$ cat src/rtl/instr_fetch_initiator.sv
// -----------------------------------------------------------------------------
// instr_fetch_initiator
//   OBI-style instruction fetch initiator. Issues sequential word fetches over a
//   req/gnt/rvalid port, buffers responses in an in-order FIFO tagged with
//   their fetch address, and presents them as a valid/ready stream. Redirects
//   flush the FIFO and drop responses to requests already in flight.
//
//   Ports
//     clk_i, rst_ni                 clock, async active-low reset
//     fetch_enable_i                allow new requests
//     branch_i, branch_addr_i       one-cycle redirect strobe and target
//     instr_req_o/gnt_i/addr_o      OBI address phase
//     instr_rvalid_i/rdata_i        OBI response phase
//     fetch_valid_o/ready_i         instruction stream handshake
//     fetch_rdata_o/addr_o          head instruction and its address
//     fifo_push_o/pop_o             FIFO write/read strobes
//     fifo_read/write_pointer_o     FIFO pointers
//     protocol_err_o                sticky: rvalid with nothing outstanding
//
//   state | meaning
//   IDLE  | no request; waits for fetch_enable_i
//   RUN   | requests issued whenever a credit is available
//   STALL | request presented but not yet granted; req/addr frozen
// -----------------------------------------------------------------------------
module instr_fetch_initiator #(
  parameter logic [31:0] BOOT_ADDR       = 32'h80,
  parameter int          FIFO_DEPTH      = 2,
  parameter int          FIFO_ADDR_DEPTH = $clog2(FIFO_DEPTH),
  parameter int          MAX_OUTSTANDING = 2
) (
  input  logic                       clk_i,
  input  logic                       rst_ni,
  input  logic                       fetch_enable_i,
  input  logic                       branch_i,
  input  logic [31:0]                branch_addr_i,
  output logic                       instr_req_o,
  input  logic                       instr_gnt_i,
  output logic [31:0]                instr_addr_o,
  input  logic                       instr_rvalid_i,
  input  logic [31:0]                instr_rdata_i,
  output logic                       fetch_valid_o,
  input  logic                       fetch_ready_i,
  output logic [31:0]                fetch_rdata_o,
  output logic [31:0]                fetch_addr_o,
  output logic                       fifo_push_o,
  output logic                       fifo_pop_o,
  output logic [FIFO_ADDR_DEPTH-1:0] fifo_read_pointer_o,
  output logic [FIFO_ADDR_DEPTH-1:0] fifo_write_pointer_o,
  output logic                       protocol_err_o
);

  localparam int CNT_W = $clog2(FIFO_DEPTH + 1);
  localparam int SUM_W = CNT_W + 1;
  localparam int OUT_W = $clog2(MAX_OUTSTANDING + 1);
  localparam int TAG_W = (MAX_OUTSTANDING > 1) ? $clog2(MAX_OUTSTANDING) : 1;

  localparam logic [31:0]                BOOT_WORD = {BOOT_ADDR[31:2], 2'b00};
  localparam logic [FIFO_ADDR_DEPTH-1:0] FPTR_LAST = FIFO_ADDR_DEPTH'(FIFO_DEPTH - 1);
  localparam logic [FIFO_ADDR_DEPTH-1:0] FPTR_ONE  = FIFO_ADDR_DEPTH'(1);
  localparam logic [TAG_W-1:0]           TPTR_LAST = TAG_W'(MAX_OUTSTANDING - 1);
  localparam logic [TAG_W-1:0]           TPTR_ONE  = TAG_W'(1);
  localparam logic [CNT_W-1:0]           CNT_ONE   = CNT_W'(1);
  localparam logic [OUT_W-1:0]           OUT_ONE   = OUT_W'(1);
  localparam logic [OUT_W-1:0]           OUT_MAX   = OUT_W'(MAX_OUTSTANDING);
  localparam logic [SUM_W-1:0]           SUM_DEPTH = SUM_W'(FIFO_DEPTH);

  typedef enum logic [1:0] {
    IDLE  = 2'd0,
    RUN   = 2'd1,
    STALL = 2'd2
  } state_e;

  state_e               state_q, state_d;
  logic [31:0]          addr_q, addr_d;
  logic [31:0]          pend_addr_q, pend_addr_d;
  logic                 pend_valid_q, pend_valid_d;
  logic [OUT_W-1:0]     out_q, out_d;
  logic [OUT_W-1:0]     disc_q, disc_d;
  logic                 err_q;

  logic [31:0]          tag_mem_q [MAX_OUTSTANDING];
  logic [TAG_W-1:0]     tag_wr_q, tag_rd_q;

  logic [31:0]          fifo_data_q [FIFO_DEPTH];
  logic [31:0]          fifo_tag_q  [FIFO_DEPTH];
  logic [FIFO_ADDR_DEPTH-1:0] rd_ptr_q, wr_ptr_q;
  logic [CNT_W-1:0]     cnt_q, cnt_d;

  logic [31:0]          target;
  logic [SUM_W-1:0]     occupancy;
  logic                 credit;
  logic                 req_fire;
  logic                 rv_ok;
  logic                 rv_stray;
  logic                 push;
  logic                 pop;
  logic                 stall_drop;
  logic                 unused_bits;

  function automatic logic [FIFO_ADDR_DEPTH-1:0] fptr_inc(input logic [FIFO_ADDR_DEPTH-1:0] p);
    return (p == FPTR_LAST) ? '0 : p + FPTR_ONE;
  endfunction

  function automatic logic [TAG_W-1:0] tptr_inc(input logic [TAG_W-1:0] p);
    return (p == TPTR_LAST) ? '0 : p + TPTR_ONE;
  endfunction

  assign unused_bits = ^branch_addr_i[1:0];
  assign target      = {branch_addr_i[31:2], 2'b00};

  // Credit counts in-flight requests as if they already occupy the FIFO, so a
  // response always has room and rvalid never needs back-pressure.
  assign occupancy = SUM_W'(cnt_q) + SUM_W'(out_q);
  assign credit    = (occupancy < SUM_DEPTH) && (out_q < OUT_MAX);

  assign req_fire  = instr_req_o && instr_gnt_i;
  assign rv_ok     = instr_rvalid_i && (out_q != '0);
  assign rv_stray  = instr_rvalid_i && (out_q == '0);
  assign push      = rv_ok && (disc_q == '0) && !branch_i;
  assign pop       = fetch_valid_o && fetch_ready_i && !branch_i;

  // A request stalled across a redirect still fetches the old address; its
  // response is stale and must be dropped once it finally gets granted.
  assign stall_drop = (state_q == STALL) && instr_gnt_i && pend_valid_q && !branch_i;

  always_ff @(posedge clk_i or negedge rst_ni) begin
    if (!rst_ni) begin
      state_q <= IDLE;
    end else begin
      state_q <= state_d;
    end
  end

  always_comb begin
    state_d      = state_q;
    addr_d       = addr_q;
    pend_addr_d  = pend_addr_q;
    pend_valid_d = pend_valid_q;
    instr_req_o  = 1'b0;
    unique case (state_q)
      IDLE: begin
        if (fetch_enable_i) state_d = RUN;
        if (branch_i)       addr_d  = target;
      end
      RUN: begin
        instr_req_o = credit && fetch_enable_i;
        if (instr_req_o) begin
          if (instr_gnt_i) begin
            addr_d = branch_i ? target : addr_q + 32'd4;
          end else begin
            // Request is now committed; hold it and park any redirect.
            state_d = STALL;
            if (branch_i) begin
              pend_valid_d = 1'b1;
              pend_addr_d  = target;
            end
          end
        end else begin
          if (branch_i)        addr_d  = target;
          if (!fetch_enable_i) state_d = IDLE;
        end
      end
      STALL: begin
        instr_req_o = 1'b1;
        if (instr_gnt_i) begin
          state_d      = fetch_enable_i ? RUN : IDLE;
          pend_valid_d = 1'b0;
          if (branch_i)          addr_d = target;
          else if (pend_valid_q) addr_d = pend_addr_q;
          else                   addr_d = addr_q + 32'd4;
        end else if (branch_i) begin
          pend_valid_d = 1'b1;
          pend_addr_d  = target;
        end
      end
      default: begin
        state_d = IDLE;
      end
    endcase
  end

  always_comb begin
    out_d = out_q;
    if (req_fire) out_d = out_d + OUT_ONE;
    if (rv_ok)    out_d = out_d - OUT_ONE;

    disc_d = disc_q;
    if (branch_i) begin
      // Everything still in flight after this cycle belongs to the old path.
      disc_d = out_d;
    end else begin
      if (rv_ok && (disc_q != '0)) disc_d = disc_d - OUT_ONE;
      if (stall_drop)              disc_d = disc_d + OUT_ONE;
    end

    cnt_d = cnt_q;
    if (branch_i) begin
      cnt_d = '0;
    end else if (push && !pop) begin
      cnt_d = cnt_q + CNT_ONE;
    end else if (pop && !push) begin
      cnt_d = cnt_q - CNT_ONE;
    end
  end

  always_ff @(posedge clk_i or negedge rst_ni) begin
    if (!rst_ni) begin
      addr_q       <= BOOT_WORD;
      pend_addr_q  <= '0;
      pend_valid_q <= 1'b0;
      out_q        <= '0;
      disc_q       <= '0;
      err_q        <= 1'b0;
      tag_wr_q     <= '0;
      tag_rd_q     <= '0;
      rd_ptr_q     <= '0;
      wr_ptr_q     <= '0;
      cnt_q        <= '0;
      for (int i = 0; i < MAX_OUTSTANDING; i++) tag_mem_q[i] <= '0;
      for (int i = 0; i < FIFO_DEPTH; i++) begin
        fifo_data_q[i] <= '0;
        fifo_tag_q[i]  <= '0;
      end
    end else begin
      addr_q       <= addr_d;
      pend_addr_q  <= pend_addr_d;
      pend_valid_q <= pend_valid_d;
      out_q        <= out_d;
      disc_q       <= disc_d;
      cnt_q        <= cnt_d;
      if (rv_stray) err_q <= 1'b1;

      // Tag queue mirrors the outstanding requests, popped on every response
      // (kept or dropped) so it stays aligned with out_q.
      if (req_fire) begin
        tag_mem_q[tag_wr_q] <= addr_q;
        tag_wr_q            <= tptr_inc(tag_wr_q);
      end
      if (rv_ok) tag_rd_q <= tptr_inc(tag_rd_q);

      if (push) begin
        fifo_data_q[wr_ptr_q] <= instr_rdata_i;
        fifo_tag_q[wr_ptr_q]  <= tag_mem_q[tag_rd_q];
      end
      if (branch_i) begin
        rd_ptr_q <= '0;
        wr_ptr_q <= '0;
      end else begin
        if (push) wr_ptr_q <= fptr_inc(wr_ptr_q);
        if (pop)  rd_ptr_q <= fptr_inc(rd_ptr_q);
      end
    end
  end

  assign instr_addr_o         = addr_q;
  assign fetch_valid_o        = (cnt_q != '0);
  assign fetch_rdata_o        = fifo_data_q[rd_ptr_q];
  assign fetch_addr_o         = fifo_tag_q[rd_ptr_q];
  assign fifo_push_o          = push;
  assign fifo_pop_o           = pop;
  assign fifo_read_pointer_o  = rd_ptr_q;
  assign fifo_write_pointer_o = wr_ptr_q;
  assign protocol_err_o       = err_q;

endmodule
$ cat config.mk
export PLATFORM = asap7
export DESIGN_NAME = instr_fetch_initiator
export DESIGN_NICKNAME = d
export VERILOG_FILES = /design/src/rtl/instr_fetch_initiator.sv
export SDC_FILE = /design/constraint.sdc
export NUM_CORES = 1
export LEC_CHECK = 0
export CORE_MARGIN = 0.75
export CORE_UTILIZATION = 32
export CORNER = TC
export DETAILED_ROUTE_END_ITERATION = 10
export DONT_BUFFER_PORTS = 1
export PLACE_DENSITY_LB_ADDON = 0.1
export SLEW_MARGIN = 20
export SYNTH_ARGS = -nofsm -noshare
export SYNTH_HDL_FRONTEND = slang
export SYNTH_SLANG_ARGS = --single-unit
$ cat constraint.sdc
# times in ps, capacitances in fF
create_clock -name clk_i -period 750 [get_ports clk_i]
set_input_delay 0 -clock clk_i [delete_from_list [all_inputs] [get_ports clk_i]]
set_output_delay 0 -clock clk_i [all_outputs]
set_load 0.5 [all_outputs]
==> results.txt, run 1 <==
Max H-tree Level: 1
Placed insts: 1,740
Clock Latency Late Sink: 89 ps
Nets: 2,111
M3 Resource Use GR: 0.161
Die Ht: 26.6 um
Non-filler instance count after layout: 2,235
IR drop worst, VDD: 2.49 mV
Postcts setup bufs: 0
P&R area growth vs syn: 26.6%
Std-Cell Rows: 92
P per Cell Area: 7960 nW/um2
Final Hold Fails: 0
Die W: 26.6 um
Crit path DAT: 555 ps
Synthesized instance count: 1,374
Initial Util: 0.324
Syn_area_per_cell: 0.147 um2
Largest net degree at the start of global routing: 262
Multi-input logic area: 88.2 um2
Crit-path slowest cell: OR2x2
Fmax: 2040 MHz
RR Endpoint: tag_mem_q[46]$_DFFE_PN0P_
GRT Residual Overflow: 0
Initial DRC count: 213
Worst Clk Skew: 8.70 ps
Port Buffers: 0
WL/cell: 2.23 um
R2R depth: 7
P_leak: 170 nW
Die area: 707 um2
Clock tree from TritonCTS: built
Number of stages on the worst setup path: 7
DR vias: 15,100
Final ANT Viol Nets: 0
RSZ-0062 raised after global routing: false
Number of global-route vias before repair: 13,400
M3 wire len: 2370 um
Top cells by count, synth: 268 x DFFASRHQNx1, 198 x AO21x1, 197 x NOR2x1, 120 x OA21x2, 92 x INVx1
Worst-path clk slew: 17 ps
Ys flop type: DFFASRHQNx1
Synthesis warning total: 1
Period utilisation layout: 0.655
M2 wire length: 2140 um
Share of the synthesized area in the top cell type: 0.504
Buf/Inv on CP: 3
Dpl hpwl: 2980 um
Max cap viols: 0
Synthesis-stage register bit count: 268
Num ports: 174
Largest area contributor in the netlist: DFFASRHQNx1
Tot GR Track Use: 0.0824
Post-CTS Hold Buffers: 356
Busiest grt layer: M2
Cts bufs inserted: 18
Status: complete, no violations
Worst Tran Pin Value: 206 ps
M4 Use GR: 0.0206
Reg area: 102 um2
Flop2flop setup slack: 259 ps
Max Root-Sink Buffers: 3
Fillers: 3,085
CP top delay family: buffers and inverters
TritonRoute pass-1 iters: 6
CP startpoint kind: flop
Seq/Total Area, Yosys: 0.504
Dominant cell by count in the synthesized netlist: DFFASRHQNx1
Final WL: 4990 um
Crit path to: tag_mem_q[46]$_DFFE_PN0P_
Synthesized area: 201 um2
CP max FO: 38
Routability congestion estimate: 0.540
Fin crit period: 491 ps
DRC: 0
CTS root buf: BUFx8
Routing usage on M2: 0.210
Proportion of layout cells with a drive suffix above 1: 0.359
Antenna diodes: 0
Worst Path Required: 814 ps
CP startpoint: state_q[0]$_DFFE_PN0P_
Most Frequent Cell on Critical Path: BUFx3
RR Startpoint: state_q[0]$_DFFE_PN0P_
Max-slew violation count: 0
Routed length on M4: 383 um
Synth unique cells: 34
Setup TNS: 0 ps
Relative slew slack: 0.355
Core Area: 622 um2
First-pass GRT wire length: 7530 um
Slowest stage delay, CP: 88 ps
Crit path kind: flop to flop
Cells along the critical path: INVx1 > NAND3x1 > AO21x1 > BUFx3 > OR2x2 > BUFx3 > OA21x2
Fin area: 255 um2
Clk sinks: 268
Asr flop ratio synth: 1.00
Nature of the critical path endpoint: flop
Setup violations, final: 0
Synth area leaders: DFFASRHQNx1 50%, AO21x1 8.6%, NOR2x1 8.6%
Hold Crit Class: input port to flop
Post-DR vias/cell: 6.76
Placed Area: 213 um2
==> area by class of cell <==
cell class | instances | area share
flip-flops and latches | 268 | 0.398
multi-input cells | 913 | 0.346
repair buffers | 478 | 0.144
tie cells | 268 | 0.0460
clock buffers | 26 | 0.0268
well taps | 184 | 0.0210
inverters | 93 | 0.0161
clock inverters | 5 | 0.00172
==> worst min-delay path by stage <==
stage | endpoint | slack (ps) | cells after the start | start
after floorplan | instr_addr_o[7]$_DFFE_PN1P_ | -27 | 0 | rst_ni
after global placement | fifo_data_q[59]$_DFFE_PN0P_ | -11 | 0 | rst_ni
after detailed placement | fifo_data_q[27]$_DFFE_PN0P_ | -11 | 0 | rst_ni
after CTS | pend_addr_q[18]$_DFFE_PN0P_ | -25 | 5 | branch_addr_i[18]
after global routing | fifo_data_q[1]$_DFFE_PN0P_ | -0.4 | 6 | instr_rdata_i[1]
final | fifo_data_q[54]$_DFFE_PN0P_ | 3 | 6 | instr_rdata_i[22]
==> cells by family after synthesis <==
group	Yosys count	share of synthesized area
buffers and inverters	192	0.0572
xor gates and xnor gates	8	0.00637
and+or+nand+nor	451	0.200
other	1	0.000217
AOI/OAI and AO/OA	454	0.232
DFF	268	0.504
==> state kept, by name, indices dropped and copies added, names as in the netlist, 2 cells and up <==
name	cells
fifo_data_q	64
fifo_tag_q	64
tag_mem_q	64
instr_addr_o	32
pend_addr_q	30
cnt_q	2
disc_q	2
out_q	2
state_q	2
==> layout by cell type (no fill, tap or decap), drive strengths merged, types with 10 or more instances in the layout <==
cell	n
NOR2	197
TIEHI	268
DFFASRHQN	268
NAND2	70
OA21	120
AO22	16
OAI21	12
AND2	80
INV	98
AND3	15
AO32	15
BUF	504
AO221	10
AO21	198
OR3	45
OR4	14
AOI21	69
==> worst register-to-register path, stage delays in order, from the launching register on <==
cell	delay, ps
DFFASRHQNx1	87
INVx1	34
NAND3x1	30
AO21x1	25
BUFx3	49
OR2x2	99
BUFx3	79
OA21x2	63
==> power breakdown <==
group,internal (mW),switching (mW),total [mW]
sequential,0.699,0.152,0.851
clock,0.193,0.160,0.353
combinational,0.463,0.364,0.827
total,1.35,0.676,2.03
==> per-stage QoR <==
stage	util	hold slack, ps	power [mW]	setup WS (ps)
after floorplan	-	-26.7	1.47	417
final	0.410	3.13	2.03	259
after global placement	0.341	-11.2	1.55	279
after detailed placement	0.342	-11.3	1.56	277
after CTS	0.395	-24.6	2.03	268
after global routing	0.410	-0.373	2.12	239
==> metal layers <==
layer,up-vias,part of all wire
M7,-,0
M6,0,0
M5,0,0.019
M4,92,0.077
M3,642,0.48
M2,8678,0.43
M1,5697,-
Note: power is estimated with default switching activity, not from simulation.
==> run 2, diff against run 1 <==
--- a/config.mk
+++ b/config.mk
@@ -5,6 +5,7 @@
 export SDC_FILE = /design/constraint.sdc
 export NUM_CORES = 1
 export LEC_CHECK = 0
+export ABC_AREA = 1
 export CORE_MARGIN = 0.75
 export CORE_UTILIZATION = 32
 export CORNER = TC
==> constraint.sdc (replaced) <==
# times in ps, capacitances in fF
create_clock -name clk_i -period 510 [get_ports clk_i]
set_input_delay 0 -clock clk_i [delete_from_list [all_inputs] [get_ports clk_i]]
set_output_delay 0 -clock clk_i [all_outputs]
set_load 0.5 [all_outputs]
==> results.txt, run 2 <==
Status: complete, no violations
Final WL: 5070 um
Nets: 2,233
Postcts setup bufs: 0
Flop2flop setup slack: 85 ps
M2 wire length: 2130 um
Tot GR Track Use: 0.0805
Worst hold start: fetch_ready_i
Fmax: 2350 MHz
Area share of xor/xnor cells in the synthesized design: 0.00756
Fin crit period: 425 ps
Die Ht: 27.2 um
Proportion of layout cells with a drive suffix above 1: 0.352
WL/cell: 2.10 um
P_leak: 185 nW
Synthesized area: 212 um2
Setup TNS: 0 ps
Hold Crit Depth: 7
P per Cell Area: 12,300 nW/um2
Synthesis-stage register bit count: 268
GRT Residual Overflow: 0
Synthesis warning total: 1
Max Root-Sink Buffers: 3
Synthesized instance count: 1,459
M3 wire len: 2450 um
Hold Crit Class: input port to flop
Post-CTS Hold Buffers: 389
Dominant cell by count in the synthesized netlist: DFFASRHQNx1
Std-Cell Rows: 95
Crit path DAT: 491 ps
Worst Clk Skew: 9.48 ps
Asr flop ratio synth: 1.00
Leading cell type in the layout, fill and taps excluded: BUFx2
Share of the synthesized area in the top cell type: 0.479
Setup violations, final: 0
Final Total Pwr: 3.30 mW
Syn_area_per_cell: 0.145 um2
First-pass GRT wire length: 7680 um
RR Endpoint: instr_addr_o[24]$_DFFE_PN0P_
Max cap viols: 0
CTS root buf: BUFx8
RSZ-0062 raised after global routing: false
Num ports: 174
Dpl hpwl: 3220 um
Final ANT Viol Nets: 0
Initial Util: 0.322
R2R depth: 10
Clk sinks: 268
Antenna diodes: 0
Cts bufs inserted: 18
TritonRoute pass-1 iters: 4
Routability congestion estimate: 0.581
DRC: 0
Worst Path Required: 576 ps
Die area: 742 um2
Post-DR vias/cell: 6.24
RR Startpoint: cnt_q[1]$_DFFE_PN0P_
Synth area leaders: DFFASRHQNx1 48%, NOR2x1 9.9%, AO21x1 7.4%
Clock tree from TritonCTS: built
Crit path kind: flop to flop
Combinational family with the most area after synthesis: compound AO/OA/AOI/OAI gates
Synth unique cells: 37
Simple-gate share of the synthesized area: 0.213
Max H-tree Level: 1
Final Hold Fails: 0
Largest area contributor in the netlist: DFFASRHQNx1
IR drop worst, VDD: 2.83 mV
Seq/Total Area, Yosys: 0.479
Ys flop type: DFFASRHQNx1
Worst Tran Pin Value: 208 ps
Die W: 27.2 um
Max-slew violation count: 0
Period utilisation layout: 0.834
Relative slew slack: 0.350
Largest net degree at the start of global routing: 238
CP startpoint kind: flop
CP max FO: 16
Worst Hold End: fifo_read_pointer_o$_DFFE_PN0P_
Top cells by count, synth: 268 x DFFASRHQNx1, 241 x NOR2x1, 179 x AO21x1, 119 x NAND2x1, 118 x INVx1
DR top layer: M6
Nature of the critical path endpoint: flop
Initial DRC count: 202
P&R area growth vs syn: 26.3%
Smallest hold slack: 2.41 ps
Clock Latency Late Sink: 89 ps
Routed length on M4: 384 um
Compound-Gate Fraction of Synth Area: 0.230
Core Area: 659 um2
Most frequent cells in the layout: 475 x BUFx2, 268 x DFFASRHQNx1, 268 x TIEHIx1, 241 x NOR2x1, 179 x AO21x1
Largest regs: fifo_data_q: 64 flops, fifo_tag_q: 64 flops, tag_mem_q: 64 flops
Number of global-route vias before repair: 13,900
Port Buffers: 0
Adder-Cell Fraction of Synth Area: 0
DR vias: 15,100
Worst-path clk slew: 21 ps
[run 2: cell type report]
cell class	count	area (um2)
fillers	3293	391
flip-flops and latches	268	102
multi-input cells	975	95.5
repair buffers	506	39.2
tie cells	268	11.7
well taps	238	6.94
clock buffers	26	6.66
inverters	125	5.66
clock inverters	6	0.569
[run 2: power breakdown]
part	switching (mW)	total, mW	leakage (nW)	internal [mW]
Clock	0.241	0.519	11.0	0.278
Combinational	0.713	1.47	126	0.760
Sequential	0.261	1.31	48.2	1.05
Total	1.21	3.30	185	2.09
[run 2: cells by family after synthesis]
logic type      Yosys count
flops                   268
xor+xnor                 10
other cells               1
simple gates            499
compound gates          466
buf+inv                 215
[run 2: routing by layer]
layer  track usage  vias up
M1               -     5862
M2           0.196     8516
M3           0.163      574
M4          0.0232       98
M5          0.0113        2
M6               0        0
M7               0        -
[run 2: metrics by stage]
stage / cells / instance area, um2 / worst slack, ps / util
after floorplan: 1726 / 224 / 199 / -
after global placement: 1904 / 225 / 125 / 0.341
after detailed placement: 1904 / 225 / 123 / 0.341
after CTS: 2325 / 260 / 90.8 / 0.395
after global routing: 2412 / 268 / 68.2 / 0.406
final: 2412 / 268 / 84.8 / 0.406
[run 2: worst max path at each step]
stage,start,to
after detailed placement,cnt_q[1]$_DFFE_PN0P_,instr_addr_o[11]$_DFFE_PN0P_
after global placement,state_q[1]$_DFFE_PN0P_,instr_addr_o[11]$_DFFE_PN0P_
final,cnt_q[1]$_DFFE_PN0P_,instr_addr_o[24]$_DFFE_PN0P_
after CTS,cnt_q[1]$_DFFE_PN0P_,instr_addr_o[24]$_DFFE_PN0P_
after global routing,cnt_q[1]$_DFFE_PN0P_,instr_addr_o[24]$_DFFE_PN0P_
after floorplan,state_q[1]$_DFFE_PN0P_,instr_addr_o[26]$_DFFE_PN0P_
[run 2: worst max-delay path, cell delays in order (launching register included)]
cell	delay (ps)
DFFASRHQNx1	78
OAI21x1	27
NOR2x2	25
NAND2x2	23
AOI21x1	39
NOR2x2	62
INVx2	63
AOI21x1	20
BUFx2	28
AOI21x1	11
BUFx2	20
